`src/rtl/bsg_alu_seq.sv`:
```
// Handshaked ALU (add/sub/logic/slt/shl) with an iterative shift-add multiplier.
// Latency: 1 cycle for non-MUL ops; width_p+1 cycles for MUL (accept to v_o).
// Backpressure: one op in flight; ready_o stays low until the result is taken with yumi_i.
//
// Ports:
//   clk_i, reset_n_i   clock, synchronous active-low reset
//   v_i / ready_o      operation handshake; op_i, a_i, b_i sampled on accept
//   v_o / yumi_i       result handshake; res_o, ov_o, zero_o held while v_o=1
module bsg_alu_seq #(
    parameter int width_p = 4
) (
    input  logic               clk_i,
    input  logic               reset_n_i,
    input  logic               v_i,
    output logic               ready_o,
    input  logic [2:0]         op_i,
    input  logic [width_p-1:0] a_i,
    input  logic [width_p-1:0] b_i,
    output logic               v_o,
    input  logic               yumi_i,
    output logic [width_p-1:0] res_o,
    output logic               ov_o,
    output logic               zero_o
);

    localparam int cnt_w_lp = $clog2(width_p + 1);

    localparam logic [2:0] op_add_lp = 3'b000;
    localparam logic [2:0] op_sub_lp = 3'b001;
    localparam logic [2:0] op_and_lp = 3'b010;
    localparam logic [2:0] op_or_lp  = 3'b011;
    localparam logic [2:0] op_xor_lp = 3'b100;
    localparam logic [2:0] op_slt_lp = 3'b101;
    localparam logic [2:0] op_shl_lp = 3'b110;
    localparam logic [2:0] op_mul_lp = 3'b111;

    // Shift limit held one bit wider than b so the compare also works at width_p=64.
    localparam logic [width_p:0] width_lp = (width_p + 1)'(width_p);

    typedef enum logic [1:0] {
        S_IDLE,
        S_MUL,
        S_DONE
    } state_e;

    state_e                   state_r;
    logic [width_p-1:0]       res_r;
    logic                     ov_r;
    logic [2*width_p-1:0]     mcand_r;
    logic [width_p-1:0]       mplier_r;
    logic [2*width_p-1:0]     acc_r;
    logic [cnt_w_lp-1:0]      cnt_r;

    logic [width_p-1:0]       sum;
    logic [width_p-1:0]       diff;
    logic [2*width_p-1:0]     shl_wide;
    logic                     shl_oor;
    logic [width_p-1:0]       alu_res;
    logic                     alu_ov;
    logic [2*width_p-1:0]     acc_next;

    // Single-cycle datapath, evaluated straight off the input operands so the
    // result can be registered in the accept cycle.
    always_comb begin
        sum      = a_i + b_i;
        diff     = a_i - b_i;
        // Shift in a double-width field so bits pushed out land in the upper half.
        shl_wide = {{width_p{1'b0}}, a_i} << b_i;
        shl_oor  = ({1'b0, b_i} >= width_lp);
        alu_res  = '0;
        alu_ov   = 1'b0;
        case (op_i)
            op_add_lp: begin
                alu_res = sum;
                alu_ov  = (a_i[width_p-1] == b_i[width_p-1]) &&
                          (sum[width_p-1] != a_i[width_p-1]);
            end
            op_sub_lp: begin
                alu_res = diff;
                alu_ov  = (a_i[width_p-1] != b_i[width_p-1]) &&
                          (diff[width_p-1] != a_i[width_p-1]);
            end
            op_and_lp: alu_res = a_i & b_i;
            op_or_lp:  alu_res = a_i | b_i;
            op_xor_lp: alu_res = a_i ^ b_i;
            op_slt_lp: alu_res = {{(width_p-1){1'b0}}, ($signed(a_i) < $signed(b_i))};
            op_shl_lp: begin
                if (shl_oor) begin
                    alu_res = '0;
                    alu_ov  = |a_i;
                end else begin
                    alu_res = shl_wide[width_p-1:0];
                    alu_ov  = |shl_wide[2*width_p-1:width_p];
                end
            end
            default: begin
                alu_res = '0;
                alu_ov  = 1'b0;
            end
        endcase
    end

    // One multiplier bit per cycle: add the (pre-shifted) multiplicand when the
    // current LSB of the multiplier is set.
    assign acc_next = mplier_r[0] ? (acc_r + mcand_r) : acc_r;

    always_ff @(posedge clk_i) begin
        if (!reset_n_i) begin
            state_r  <= S_IDLE;
            res_r    <= '0;
            ov_r     <= 1'b0;
            mcand_r  <= '0;
            mplier_r <= '0;
            acc_r    <= '0;
            cnt_r    <= '0;
        end else begin
            case (state_r)
                S_IDLE: begin
                    if (v_i && ready_o) begin
                        if (op_i == op_mul_lp) begin
                            mcand_r  <= {{width_p{1'b0}}, a_i};
                            mplier_r <= b_i;
                            acc_r    <= '0;
                            cnt_r    <= cnt_w_lp'(width_p);
                            state_r  <= S_MUL;
                        end else begin
                            res_r   <= alu_res;
                            ov_r    <= alu_ov;
                            state_r <= S_DONE;
                        end
                    end
                end
                S_MUL: begin
                    acc_r    <= acc_next;
                    mcand_r  <= mcand_r << 1;
                    mplier_r <= mplier_r >> 1;
                    cnt_r    <= cnt_r - 1'b1;
                    // Last iteration: take the final sum directly from acc_next.
                    if (cnt_r == cnt_w_lp'(1)) begin
                        res_r   <= acc_next[width_p-1:0];
                        ov_r    <= |acc_next[2*width_p-1:width_p];
                        state_r <= S_DONE;
                    end
                end
                S_DONE: begin
                    // yumi_i outside DONE is illegal and simply not looked at.
                    if (yumi_i) begin
                        state_r <= S_IDLE;
                    end
                end
                default: state_r <= S_IDLE;
            endcase
        end
    end

    // ready_o is gated by reset so nothing is offered while reset is asserted.
    assign ready_o = reset_n_i && (state_r == S_IDLE);
    assign v_o     = (state_r == S_DONE);
    assign res_o   = res_r;
    assign ov_o    = ov_r;
    assign zero_o  = (res_r == '0);

endmodule

```
`config.mk`:
```
export PLATFORM = ihp-sg13g2
export DESIGN_NAME = bsg_alu_seq
export DESIGN_NICKNAME = d
export VERILOG_FILES = /design/src/rtl/bsg_alu_seq.sv
export SDC_FILE = /design/constraint.sdc
export NUM_CORES = 1
export LEC_CHECK = 0
export BUFFER_PORTS_ARGS = -buffer_cell sg13g2_buf_2
export CORE_UTILIZATION = 45
export CTS_CLUSTER_SIZE = 6
export DETAILED_ROUTE_END_ITERATION = 8
export PLACE_DENSITY_LB_ADDON = 0.1
export REMOVE_ABC_BUFFERS = 1
export SETUP_SLACK_MARGIN = 0.05
export SYNTH_ARGS = -nofsm -noshare
export SYNTH_HDL_FRONTEND = slang
export SYNTH_SLANG_ARGS = --single-unit
```
`constraint.sdc`:
```
create_clock -name clk_i -period 1.7 [get_ports clk_i]
set_input_delay 0 -clock clk_i [delete_from_list [all_inputs] [get_ports clk_i]]
set_output_delay 0 -clock clk_i [all_outputs]
set_load 0.01 [all_outputs]
```
* Word level (Yosys, flattened, before mapping)
Index checks and enable logic that the tools add are counted.
** Word-level totals
- Flip-flop bits (word level) :: 30
- Output and inout port bits :: 8
- Input bits :: 15
** Cells by class
- Shifts and indexed selects :: 1
- Muxes and demuxes :: 30
- Bitwise gates (word level) :: 3
- $lt $le $gt $ge :: 2
- Equal/unequal tests :: 19
- Add/subtract/negate cells :: 4
- Reductions and logical operators :: 14
** Operators with widths (count)
- $mux W8 :: 5
- $pmux W8 S2 :: 2
- $pmux W4 S7 :: 1
- $mux W4 :: 6
- $pmux W4 S2 :: 2
- $eq A3 B3 Y1 const B :: 4
- $reduce_or A4 Y1 :: 3
- $add A8 B8 Y8 :: 1
- $mux W2 :: 4
- $ne A2 B2 Y1 const B :: 4
- $shl A4 B4 Y8 :: 1
- $eq A3 B1 Y1 const B :: 2
- $eq A3 B2 Y1 const B :: 2
- $mux W3 :: 2
- $pmux W2 S3 :: 1
- $pmux W3 S2 :: 1
- $reduce_and A3 Y1 :: 2
- $add A4 B4 Y4 :: 1
- $and A4 B4 Y4 :: 1
- $ge A4 B3 Y1 const B :: 1
- $logic_and A1 B1 Y1 :: 4
- $logic_not A4 Y1 :: 1
- $lt A4 B4 Y1 :: 1
- $mux W1 :: 4
- 15 further kinds :: 17

* Depth between registers and ports, before layout
Gate-level depths: netlist of run 1.
- Depth in word-level cells :: 7
- Depth in mapped cells :: 10
- Gate-level depth less buffers :: 9

* Worst setup path after synthesis of run 1
No wires, ideal clock.
- Path kind :: register -> register
- From :: register acc_r[0]
- To :: register ov_r, in the netlist ov_o
- Arrival time :: 1.325 ns
- Period minus slack after synthesis :: 1.451 ns
- Buffers on the path :: 0
- Cell stages (with the launch flop) :: 10
- Library setup time :: 0.125 ns
- Slack :: 0.249 ns
- Path through :: dfrbpq_1 a22oi_1 or4_1 a221oi_1 o21ai_1 or4_1 nand4_1 a22oi_1 o21ai_1 a21oi_1
** On the way
- Word-level cells in the longest chain between the ends :: 5
** RTL lines
- start: declaration :: RTL line 51 : logic [2*width_p-1:0] acc_r;
- start signal: assignment :: RTL line 134 : acc_r <= acc_next;
- $add A8 B8 Y8 :: RTL line 105 : assign acc_next = mplier_r[0] ? (acc_r + mcand_r) : acc_r;
- $mux W8 :: RTL line 105
- $reduce_or A4 Y1 :: RTL line 141 : ov_r <= |acc_next[2*width_p-1:width_p];
- $mux W1 :: RTL line 139 : if (cnt_r == cnt_w_lp'(1)) begin
- $pmux W1 S2 :: RTL line 117 : case (state_r)
- end signal: assignment :: RTL line 128 : ov_r <= alu_ov;
- end signal: assignment :: RTL line 141
- end: declaration :: RTL line 48 : logic ov_r;
No other way between the ends. The select of a mux whose other input is x is not followed.
A chain may end at the register's enable or synchronous reset.

* Final worst setup path of run 1
- From :: register mcand_r[1]
- To :: register acc_r[7]
** On the way
- Word-level cells in the longest chain between the ends :: 3
** RTL lines
- start: declaration :: RTL line 49 : logic [2*width_p-1:0] mcand_r;
- start signal: assignment :: RTL line 121 : mcand_r <= {{width_p{1'b0}}, a_i};
- start signal: assignment :: RTL line 135 : mcand_r <= mcand_r << 1;
- $add A8 B8 Y8 :: RTL line 105
- $mux W8 :: RTL line 105
- $pmux W8 S2 :: RTL line 117
No other way between the ends.

==> metrics.md, run 1 <==
| Metric | Value |
|---|---|
| Status | completed |
| Final Hold Violating Endpoints | 0 |
| Clock sink total | 30 |
| Top Ports | 23 |
| Total of max-cap violations | 0 |
| Startpoint class of the critical path | register |
| Hold Path Class | primary input to register |
| Core area | approximately 0.01 sq mm |
| Die height | around 130 um |
| Avg Cell Area, Syn | between 10 and 15 sq um |
| Leak Pwr | between 0.3 and 0.4 uW |
| Minimum clock period | roughly 1600 ps |
| YS warnings | 1 |
| #FFs+latches synth | 30 |
| Sequential share of the synthesized area | between 30% and 40% |
| Pwr Density | roughly 290 mW/mm^2 |
| DP Wirelength | 7070 um |
| Total GRT Usage | around 7.3% |
| Most frequent cells in the layout | o21ai_1, nor2_1, a21oi_1 |
| Worst slew margin | 89.4% |
| Die W | between 100 and 150 um |
| Skew-Pair Late Insertion Delay | 220 ps |
| Antenna cells | 0 |
| Pin count of the biggest net entering global routing | 9 |
| DP Worst Slack | between 30 and 40 ps |
| First-pass GRT wire length | around 15000 um |
| Main flop type after synthesis | dfrbpq_1 |
| Die Footprint | approximately 0.018 sq mm |
| Total grt overflow | 0 |
| Critical Path Sink Type | register |
| Fraction of layout cells with a size suffix above 1 | approximately a tenth |
| Layout Skew | ~5.6 ps |
| Peak Freq | ~0.63 GHz |
| Clk root buf | buf_4 |
| Slew at the pin closest to its max-slew limit | 266 ps |
| WL/cell | between 20 and 25 um |
| Vias in the first global route | about 2600 |
| Max-fanout violation count | 0 |
| RSZ-0062 raised after global routing | yes |
| DRC viols | 0 |
| Final worst slack | 123 ps |
| CTS tree | done |
| DR iter-0 viols | about 230 |
| Critical Path RT | roughly 1800 ps |
| Rows | 26 |
| Net count, final | approximately 450 |
| H-tree level count | 3 |
| Crit path kind | register to register |
| Well Taps | 0 |
| Fill cells | 599 |
| Clk pin slew, worst setup/hold paths | around 40 ps |
| Vias | about 2700 |
| CP Max Fanout | 6 |
| Placed cells | a little over 400 |
| I/O Buffers | 22 |
| Initial core utilization | between 40% and 50% |
| Routability cong. | roughly 0.53 |
| Post-route ant nets | 0 |
| Setup_tns | 0 ps |
| Final period util | between 90 and 100% |
| Fin cells | ~440 |
| Layout Area Growth over Synthesis | 15.7% |
| Cell Area, Synth | between 0.004 and 0.005 sq mm |
| Setup violators final | 0 |
| WP data arrival | ~1700 ps |
| DR pass1 iterations | 4 |
| Max Slew Vio Count | 0 |
| Worst vdd ir | between 0.003 and 0.004 V |
| Clock Path Buffers | 2 |
| Final wirelength | a little over 9000 um |
| Cts bufs inserted | 9 |
| Leading cell type in the layout, fill and taps excluded | o21ai_1 |
| Gate Count Post-Synth | 358 |
| Hold WS | ~40 ps |
| Initial antenna violation count | 0 |
| Vias/cell | between 6 and 7 |
| Netlist cell types | 30 |
-- cells in the mapped netlist (5+ instances only) --
master / n / area, sq um
o21ai_1: 43 / 390
nor2_1: 41 / 298
a21oi_1: 40 / 363
nand2_1: 37 / 269
dfrbpq_1: 30 / 1470
inv_1: 21 / 114
a22oi_1: 16 / 174
buf_1: 15 / 109
nor3_1: 15 / 136
nand3_1: 13 / 118
nor2b_1: 11 / 99.8
a221oi_1: 9 / 131
xnor2_1: 7 / 102
buf_2: 6 / 54.4
nand2b_1: 6 / 54.4
nand4_1: 6 / 65.3
and2_1: 5 / 45.4
nor4_1: 5 / 54.4
-- critical path: stages, from the launching register on --
cell and delay (ps):
dfrbpq_2 210, a22oi_1 110, or4_1 240, buf_1 90, a221oi_1 160, nor3_2 120
o21ai_1 100, nand2_1 80, mux2_1 140, mux2_1 160, a21oi_1 60
-- final timing paths --
check / from / endpoint / slack [ps] / cells after the start
max: mcand_r[1] / acc_r[7] / 120 / 10
min: b_i[0] / mplier_r[0] / 40 / 3
max reg2reg: mcand_r[1] / acc_r[7] / 120 / 10
min reg2reg: mplier_r[1] / mplier_r[0] / 300 / 2
-- power breakdown --
part	switching, uW	internal, uW	total [uW]
Clock	171	197	368
Sequential	7.34	972	979
Combinational	110	69.8	180
Total	289	1240	1530
-- routing by layer --
| metal | routed length (um) | vias to the layer above | GRT usage (%) |
|---|---|---|---|
| Metal5 | 0 | - | 0 |
| Metal4 | 477 | 0 | 0.130 |
| Metal3 | 3890 | 94 | 10.9 |
| Metal2 | 4860 | 1189 | 19.2 |
| Metal1 | - | 1413 | - |
-- state kept, by name (all words and copies together), names as in the netlist --
register,flops
mcand_r,8
ov_o,1
res_o,4
mplier_r,4
cnt_r,3
state_r,2
acc_r,8
-- logic make-up after synthesis --
kind of cell           count (synthesis)  synth area share [%]
AO/OA/AOI/OAI                        112                  24.7
XOR/XNOR                              11                  3.56
buffers and inverters                 45                  7.36
flip-flops                            30                  32.7
multiplexers                           4                  1.62
other                                  1                 0.162
AND/OR/NAND/NOR                      155                  29.9
-- metrics by stage --
step	util [%]	total power [uW]	cell area, sq um
after floorplan	-	1090	4480
after global placement	50.1	1160	4900
after detailed placement	50.1	1160	4900
after CTS	52.2	1540	5100
after global routing	53.2	1600	5190
final	53.2	1530	5190
-- what timing repair did --
action,in CTS,in global routing
setup endpoints to repair,1,4
setup buffers,4,10
hold buffers,2,0
pin swaps,3,9
gates resized for setup,0,8
endpoints found under the hold margin,2,0
-- area by class of cell --
type | instances | area [sq um] | share of cell area (%)
clock buffers | 9 | 131 | 2.52
clock inverters | 2 | 10.9 | 0.210
inverters | 21 | 114 | 2.20
multi-input cells | 282 | 2690 | 51.8
flip-flops and latches | 30 | 1480 | 28.5
tie cells | 30 | 218 | 4.19
repair buffers | 65 | 548 | 10.6
Note: power is estimated with default switching activity, not from simulation.
==> run 2: changes to the inputs <==
- SETUP_SLACK_MARGIN: 0.05 -> 0.2
==> metrics.md, run 2 (synthesis results as in run 1) <==
| Metric | Value |
|---|---|
| Reg power frac | 64.1% (about the same) |
| Max Slew Vio Count | 0 (unchanged) |
| Minimum clock period | 1550 ps (was 1580 ps) |
| WL/cell | 21.4 um (was 21.0 um) |
| Hold WS | 42.4 ps (was 41.1 ps) |
| Vias | 2697 (was 2696) |
| Critical Path Sink Type | register (unchanged) |
| I/O Buffers | 22 (unchanged) |
| Final Hold Violating Endpoints | 0 (unchanged) |
| Pin count of the biggest net entering global routing | 9 (unchanged) |
| Switch Pwr | 290 uW (was 289 uW) |
| Antenna cells | 0 (unchanged) |
| DR iter-0 viols | 183 (was 229) |
| DP Worst Slack | 39.1 ps (unchanged) |
| Slew at the pin closest to its max-slew limit | 267 ps (was 266 ps) |
| H-tree level count | 3 (unchanged) |
| Switching share of power | 19.0% (was 18.9%) |
| Worst path most repeated cell | mux2_1 (unchanged) |
| DP Wirelength | 7070 um (unchanged) |
| Status | completed (unchanged) |
| Top Ports | 23 (unchanged) |
| DR pass1 iterations | 4 (unchanged) |
| Critical Path RT | 1800 ps (about the same) |
| Layout Area Growth over Synthesis | 15.7% (about the same) |
| Routability cong. | 0.533 (unchanged) |
| Die Footprint | 0.0182 sq mm (unchanged) |
| CTS tree | done (unchanged) |
| Total of max-cap violations | 0 (unchanged) |
| Largest stage delay, worst path | 230 ps (was 240 ps) |
| Clk root buf | buf_4 (unchanged) |
| Skew-Pair Late Insertion Delay | 220 ps (about the same) |
| Final wirelength | 9410 um (was 9230 um) |
| Well Taps | 0 (unchanged) |
| Initial antenna violation count | 0 (unchanged) |
| Crit path kind | register to register (unchanged) |
| Final Cell Area | 0.00519 sq mm (about the same) |
| Hold Path Class | primary input to register (unchanged) |
| Layout Skew | 5.67 ps (was 5.55 ps) |
| CP top delay family | compound AO/OA/AOI/OAI gates (was simple AND/OR/NAND/NOR gates) |
| Final period util | 91.3% (was 92.8%) |
| Cts bufs inserted | 9 (unchanged) |
| CP Max Fanout | 6 (unchanged) |
| Crit-path slowest cell | or4_1 (unchanged) |
| Peak Freq | 0.644 GHz (was 0.634 GHz) |
| Post-route ant nets | 0 (unchanged) |
| Internal power | 1240 uW (about the same) |
| First-pass GRT wire length | 15300 um (was 15100 um) |
| CP bufs+invs | 1 (unchanged) |
| WP data arrival | 1650 ps (was 1680 ps) |
| Most frequent cells in the layout | o21ai_1, nor2_1, a21oi_1 (unchanged) |
| R2r setup slk | 150 ps (was 120 ps) |
| RSZ-0062 raised after global routing | yes (unchanged) |
| Vias in the first global route | 2572 (was 2550) |
| Comb pwr share | 11.9% (was 11.8%) |
| Leak Pwr | 0.301 uW (was 0.302 uW) |
| Final worst slack | 147 ps (was 123 ps) |
| Initial core utilization | 46.0% (unchanged) |
| Setup_tns | 0 ps (unchanged) |
| Die height | 135 um (unchanged) |
| Die W | 135 um (unchanged) |
| Leading cell type in the layout, fill and taps excluded | o21ai_1 (unchanged) |
| Core area | 0.00977 sq mm (unchanged) |
| Vias/cell | 6.14 (about the same) |
| Rows | 26 (unchanged) |
| Fraction of layout cells with a size suffix above 1 | 10.3% (was 10.0%) |
| Net count, final | 454 (unchanged) |
| Clock Path Buffers | 2 (unchanged) |
| Startpoint class of the critical path | register (unchanged) |
| Worst slew margin | 89.4% (about the same) |
| Max-fanout violation count | 0 (unchanged) |
| Placed inst area | 0.00490 sq mm (unchanged) |
| Pwr Density | 294 mW/mm^2 (about the same) |
| Clock power frac | 24.1% (about the same) |
| Clk pin slew, worst setup/hold paths | 40 ps (about the same) |
| Worst vdd ir | 0.00300 V (was 0.00301 V) |
| Setup violators final | 0 (unchanged) |
| Cell Chain, Critical Path | a22oi_1 -> or4_1 -> buf_1 -> a221oi_1 -> nor3_2 -> o21ai_1 -> nand2_1 -> mux2_1 -> mux2_1 -> a21oi_1 (unchanged) |
| Clock sink total | 30 (unchanged) |
| Total GRT Usage | 7.38% (was 7.30%) |
| Total grt overflow | 0 (unchanged) |
| DRC viols | 0 (unchanged) |
| Registers with the most flip-flops | acc_r: 8 flops, mcand_r: 8 flops (unchanged) |
[run 2: cell count changes in the layout (fill, tap and decap cells not counted)]
cell	before	now
buf_2	23	24
buf_1	39	38
[run 2: worst paths after layout]
path / to / cells past startpoint / start
setup / recovery: acc_r[7] / 10 / mcand_r[0]
hold / removal: mplier_r[0] / 3 / b_i[0]
setup reg to reg: acc_r[7] / 10 / mcand_r[0]
hold reg to reg: mplier_r[0] / 2 / mplier_r[1]
[run 2: per-stage QoR]
| step | total power [uW] | util (%) | instances |
|---|---|---|---|
| after floorplan | 1090 | - | 363 |
| after global placement | 1160 | 50.1 | 412 |
| after detailed placement | 1160 | 50.1 | 412 |
| after CTS | 1540 | 52.8 | 434 |
| after global routing | 1600 | 53.2 | 439 |
| final | 1530 | 53.2 | 439 |
[run 2: layout make-up]
cell class,count,area [sq um]
timing repair buffer,65,550
fill,600,4570
inverter,21,114
sequential,30,1480
clock buffer,9,131
tie,30,218
multi-input combinational,282,2690
clock inverter,2,10.9
[run 2: repair_timing]
action                                  CTS  global route
endpoints found under the setup margin    4             3
endpoints found under the hold margin     2             0
gates resized for setup                   6             3
setup buffers                             9             5
hold buffers                              2             0
pin swaps                                 8             8
[run 2: power by group through the flow]
stage | clock (uW) | sequential (uW) | combinational (uW)
after CTS | 379 | 979 | 180
after detailed placement | 0 | 989 | 176
after global placement | 0 | 988 | 175
after floorplan | 0 | 989 | 98.5
final | 368 | 979 | 181
after global routing | 419 | 980 | 203
[run 2: layer usage]
layer | routed length [um] | up-vias | global-route usage [%]
Metal1 | - | 1412 | -
Metal2 | 5070 | 1197 | 19.5
Metal3 | 3890 | 88 | 10.9
Metal4 | 446 | 0 | 0.130
Metal5 | 0 | - | 0
[run 2: worst reg2reg max path, stage by stage (launching register included)]
cell and delay, ps:
dfrbpq_2 190, a22oi_1 110, or4_1 230, buf_1 90, a221oi_1 170, nor3_2 100
o21ai_1 100, nand2_1 80, mux2_1 140, mux2_1 160, a21oi_1 60
==> run 3: changes to the inputs <==
- BUFFER_PORTS_ARGS: -buffer_cell sg13g2_buf_2 -> default
- DONT_BUFFER_PORTS: default -> 1
==> metrics.md, run 3 (synthesis results as in run 1) <==
| Metric | Value |
|---|---|
| Total of max-cap violations | 0 (unchanged) |
| Largest stage delay, worst path | 250 ps (was 230 ps) |
| DR iter-0 viols | 250 (was 183) |
| Vias | 2564 (was 2697) |
| DR pass1 iterations | 4 (unchanged) |
| Grt Metal4 use | 0.0261% (was 0.130%) |
| Setup violators final | 0 (unchanged) |
| Die W | 135 um (unchanged) |
| WP data arrival | 1600 ps (was 1650 ps) |
| CTS tree | done (unchanged) |
| Clock sink total | 30 (unchanged) |
| Die height | 135 um (unchanged) |
| Vias in the first global route | 2415 (was 2572) |
| Fin cells | 418 (was 439) |
| Slew at the pin closest to its max-slew limit | 263 ps (was 267 ps) |
| Final period util | 88.2% (was 91.3%) |
| Initial core utilization | 46.0% (unchanged) |
| Final Cell Area | 0.00511 sq mm (was 0.00519 sq mm) |
| Registers with the most flip-flops | acc_r: 8 flops, mcand_r: 8 flops (unchanged) |
| Leak Pwr | 0.310 uW (was 0.301 uW) |
| Total GRT Usage | 7.23% (was 7.38%) |
| Fill cells | 584 (was 600) |
| Layout Area Growth over Synthesis | 13.9% (was 15.7%) |
| Pwr Density | 294 mW/mm^2 (about the same) |
| CP Max Fanout | 5 (was 6) |
| Startpoint class of the critical path | register (unchanged) |
| Hold Path Class | primary input to register (unchanged) |
| Die Footprint | 0.0182 sq mm (unchanged) |
| Pin count of the biggest net entering global routing | 15 (was 9) |
| Critical Path RT | 1800 ps (about the same) |
| Final wirelength | 9250 um (was 9410 um) |
| Metal2 global-route usage | 18.9% (was 19.5%) |
| Clk pin slew, worst setup/hold paths | 40 ps (about the same) |
| Final Hold Violating Endpoints | 0 (unchanged) |
| RSZ-0062 raised after global routing | yes (unchanged) |
| Worst slew margin | 89.5% (was 89.4%) |
| Cts bufs inserted | 9 (unchanged) |
| Routability cong. | 0.494 (was 0.533) |
| H-tree level count | 3 (unchanged) |
| Initial antenna violation count | 0 (unchanged) |
| Placed inst area | 0.00463 sq mm (was 0.00490 sq mm) |
| GR peak layer | Metal2 (unchanged) |
| I/O Buffers | 0 (was 22) |
| Crit-path slowest cell | or4_1 (unchanged) |
| Layout Skew | 5.04 ps (was 5.67 ps) |
| Post-route ant nets | 0 (unchanged) |
| Util after Layout | 52.3% (was 53.2%) |
| Metal3 Use GR | 10.9% (about the same) |
| Fraction of layout cells with a size suffix above 1 | 6.22% (was 10.3%) |
| Total grt overflow | 0 (unchanged) |
| WL/cell | 22.1 um (was 21.4 um) |
| Reg2reg path depth | 10 (unchanged) |
| Clk root buf | buf_4 (unchanged) |
| Well Taps | 0 (unchanged) |
| Worst vdd ir | 0.00390 V (was 0.00300 V) |
| Status | completed (unchanged) |
| Critical Path Sink Type | register (unchanged) |
| DP Wirelength | 6720 um (was 7070 um) |
| Minimum clock period | 1500 ps (was 1550 ps) |
| Rows | 26 (unchanged) |
| DRC viols | 0 (unchanged) |
| Skew-Pair Late Insertion Delay | 220 ps (about the same) |
| Peak Freq | 0.667 GHz (was 0.644 GHz) |
| Leading cell type in the layout, fill and taps excluded | o21ai_1 (unchanged) |
| First-pass GRT wire length | 14900 um (was 15300 um) |
| Clock Path Buffers | 2 (unchanged) |
| Max-fanout violation count | 0 (unchanged) |
| Max Slew Vio Count | 0 (unchanged) |
| Net count, final | 433 (was 454) |
| Worst Hold Depth | 3 (unchanged) |
| DP Worst Slack | 87.7 ps (was 39.1 ps) |
| Cell Chain, Critical Path | a22oi_1 -> or4_1 -> a221oi_1 -> o21ai_1 -> buf_4 -> nand4_1 -> nand4_1 -> a22oi_1 -> o21ai_1 -> a21oi_1 (was a22oi_1 -> or4_1 -> buf_1 -> a221oi_1 -> nor3_2 -> o21ai_1 -> nand2_1 -> mux2_1 -> mux2_1 -> a21oi_1) |
| Setup_tns | 0 ps (unchanged) |
| Most frequent cells in the layout | o21ai_1, nor2_1, a21oi_1 (unchanged) |
| Placed cells | 381 (was 412) |
| Antenna cells | 0 (unchanged) |
| Final worst slack | 201 ps (was 147 ps) |
| Top Ports | 23 (unchanged) |
| Crit path kind | register to register (unchanged) |
| Vias/cell | 6.13 (was 6.14) |
| Core area | 0.00977 sq mm (unchanged) |
[run 3: cell count changes in the layout (fill, tap and decap cells not counted), sizes merged]
cell and change:
buf -31, dlygate4sd3 +10
[run 3: timing repair]
| item | in CTS | in global routing |
|---|---|---|
| hold buffers | 12 | 0 |
| pin swaps | 8 | 9 |
| resized for setup | 5 | 5 |
| endpoints found under the hold margin | 16 | 0 |
| setup buffers | 4 | 10 |
| endpoints found under the setup margin | 3 | 5 |
[run 3: path summary, 6_finish.rpt]
check	startpoint	to	slack, ps
worst max register to register	mcand_r[1]	ov_o	200
worst max-delay path	mcand_r[1]	ov_o	200
worst min register to register	mplier_r[1]	mplier_r[0]	300
worst min-delay path	b_i[1]	res_o[3]	20
[run 3: final cells by class]
type | instances | area (sq um) | share of cell area (%)
clock inverter | 2 | 10.9 | 0.213
tie | 30 | 218 | 4.26
timing repair buffer | 44 | 454 | 8.87
multi-input combinational | 282 | 2700 | 52.9
inverter | 21 | 114 | 2.24
sequential | 30 | 1480 | 29.0
clock buffer | 9 | 131 | 2.56
[run 3: per-layer routing]
metal	routed length (um)	part of all wire, %
Metal3	3940	43
Metal5	0	0
Metal4	396	4.3
Metal2	4910	53
[run 3: through the flow]
| step | total power (uW) | hold slack [ps] |
|---|---|---|
| finish | 1500 | 17.6 |
| global route | 1580 | 12.7 |
| CTS | 1520 | 11.1 |
| detailed placement | 1120 | 92.9 |
| global placement | 1120 | 90.8 |
| floorplan | 1090 | 84.6 |
[run 3: where the power goes]
part	switching, uW	internal, uW	total (uW)
clock network	176	197	373
registers	8.98	972	981
logic	86.6	64.5	151
[run 3: worst max-delay path, delay by kind of cell (launching register included)]
kind | cells | cell delay, ps
AND/OR/NAND/NOR | 3 | 410
flip-flops | 1 | 210
AO/OA/AOI/OAI | 6 | 670
buffers and inverters | 1 | 100
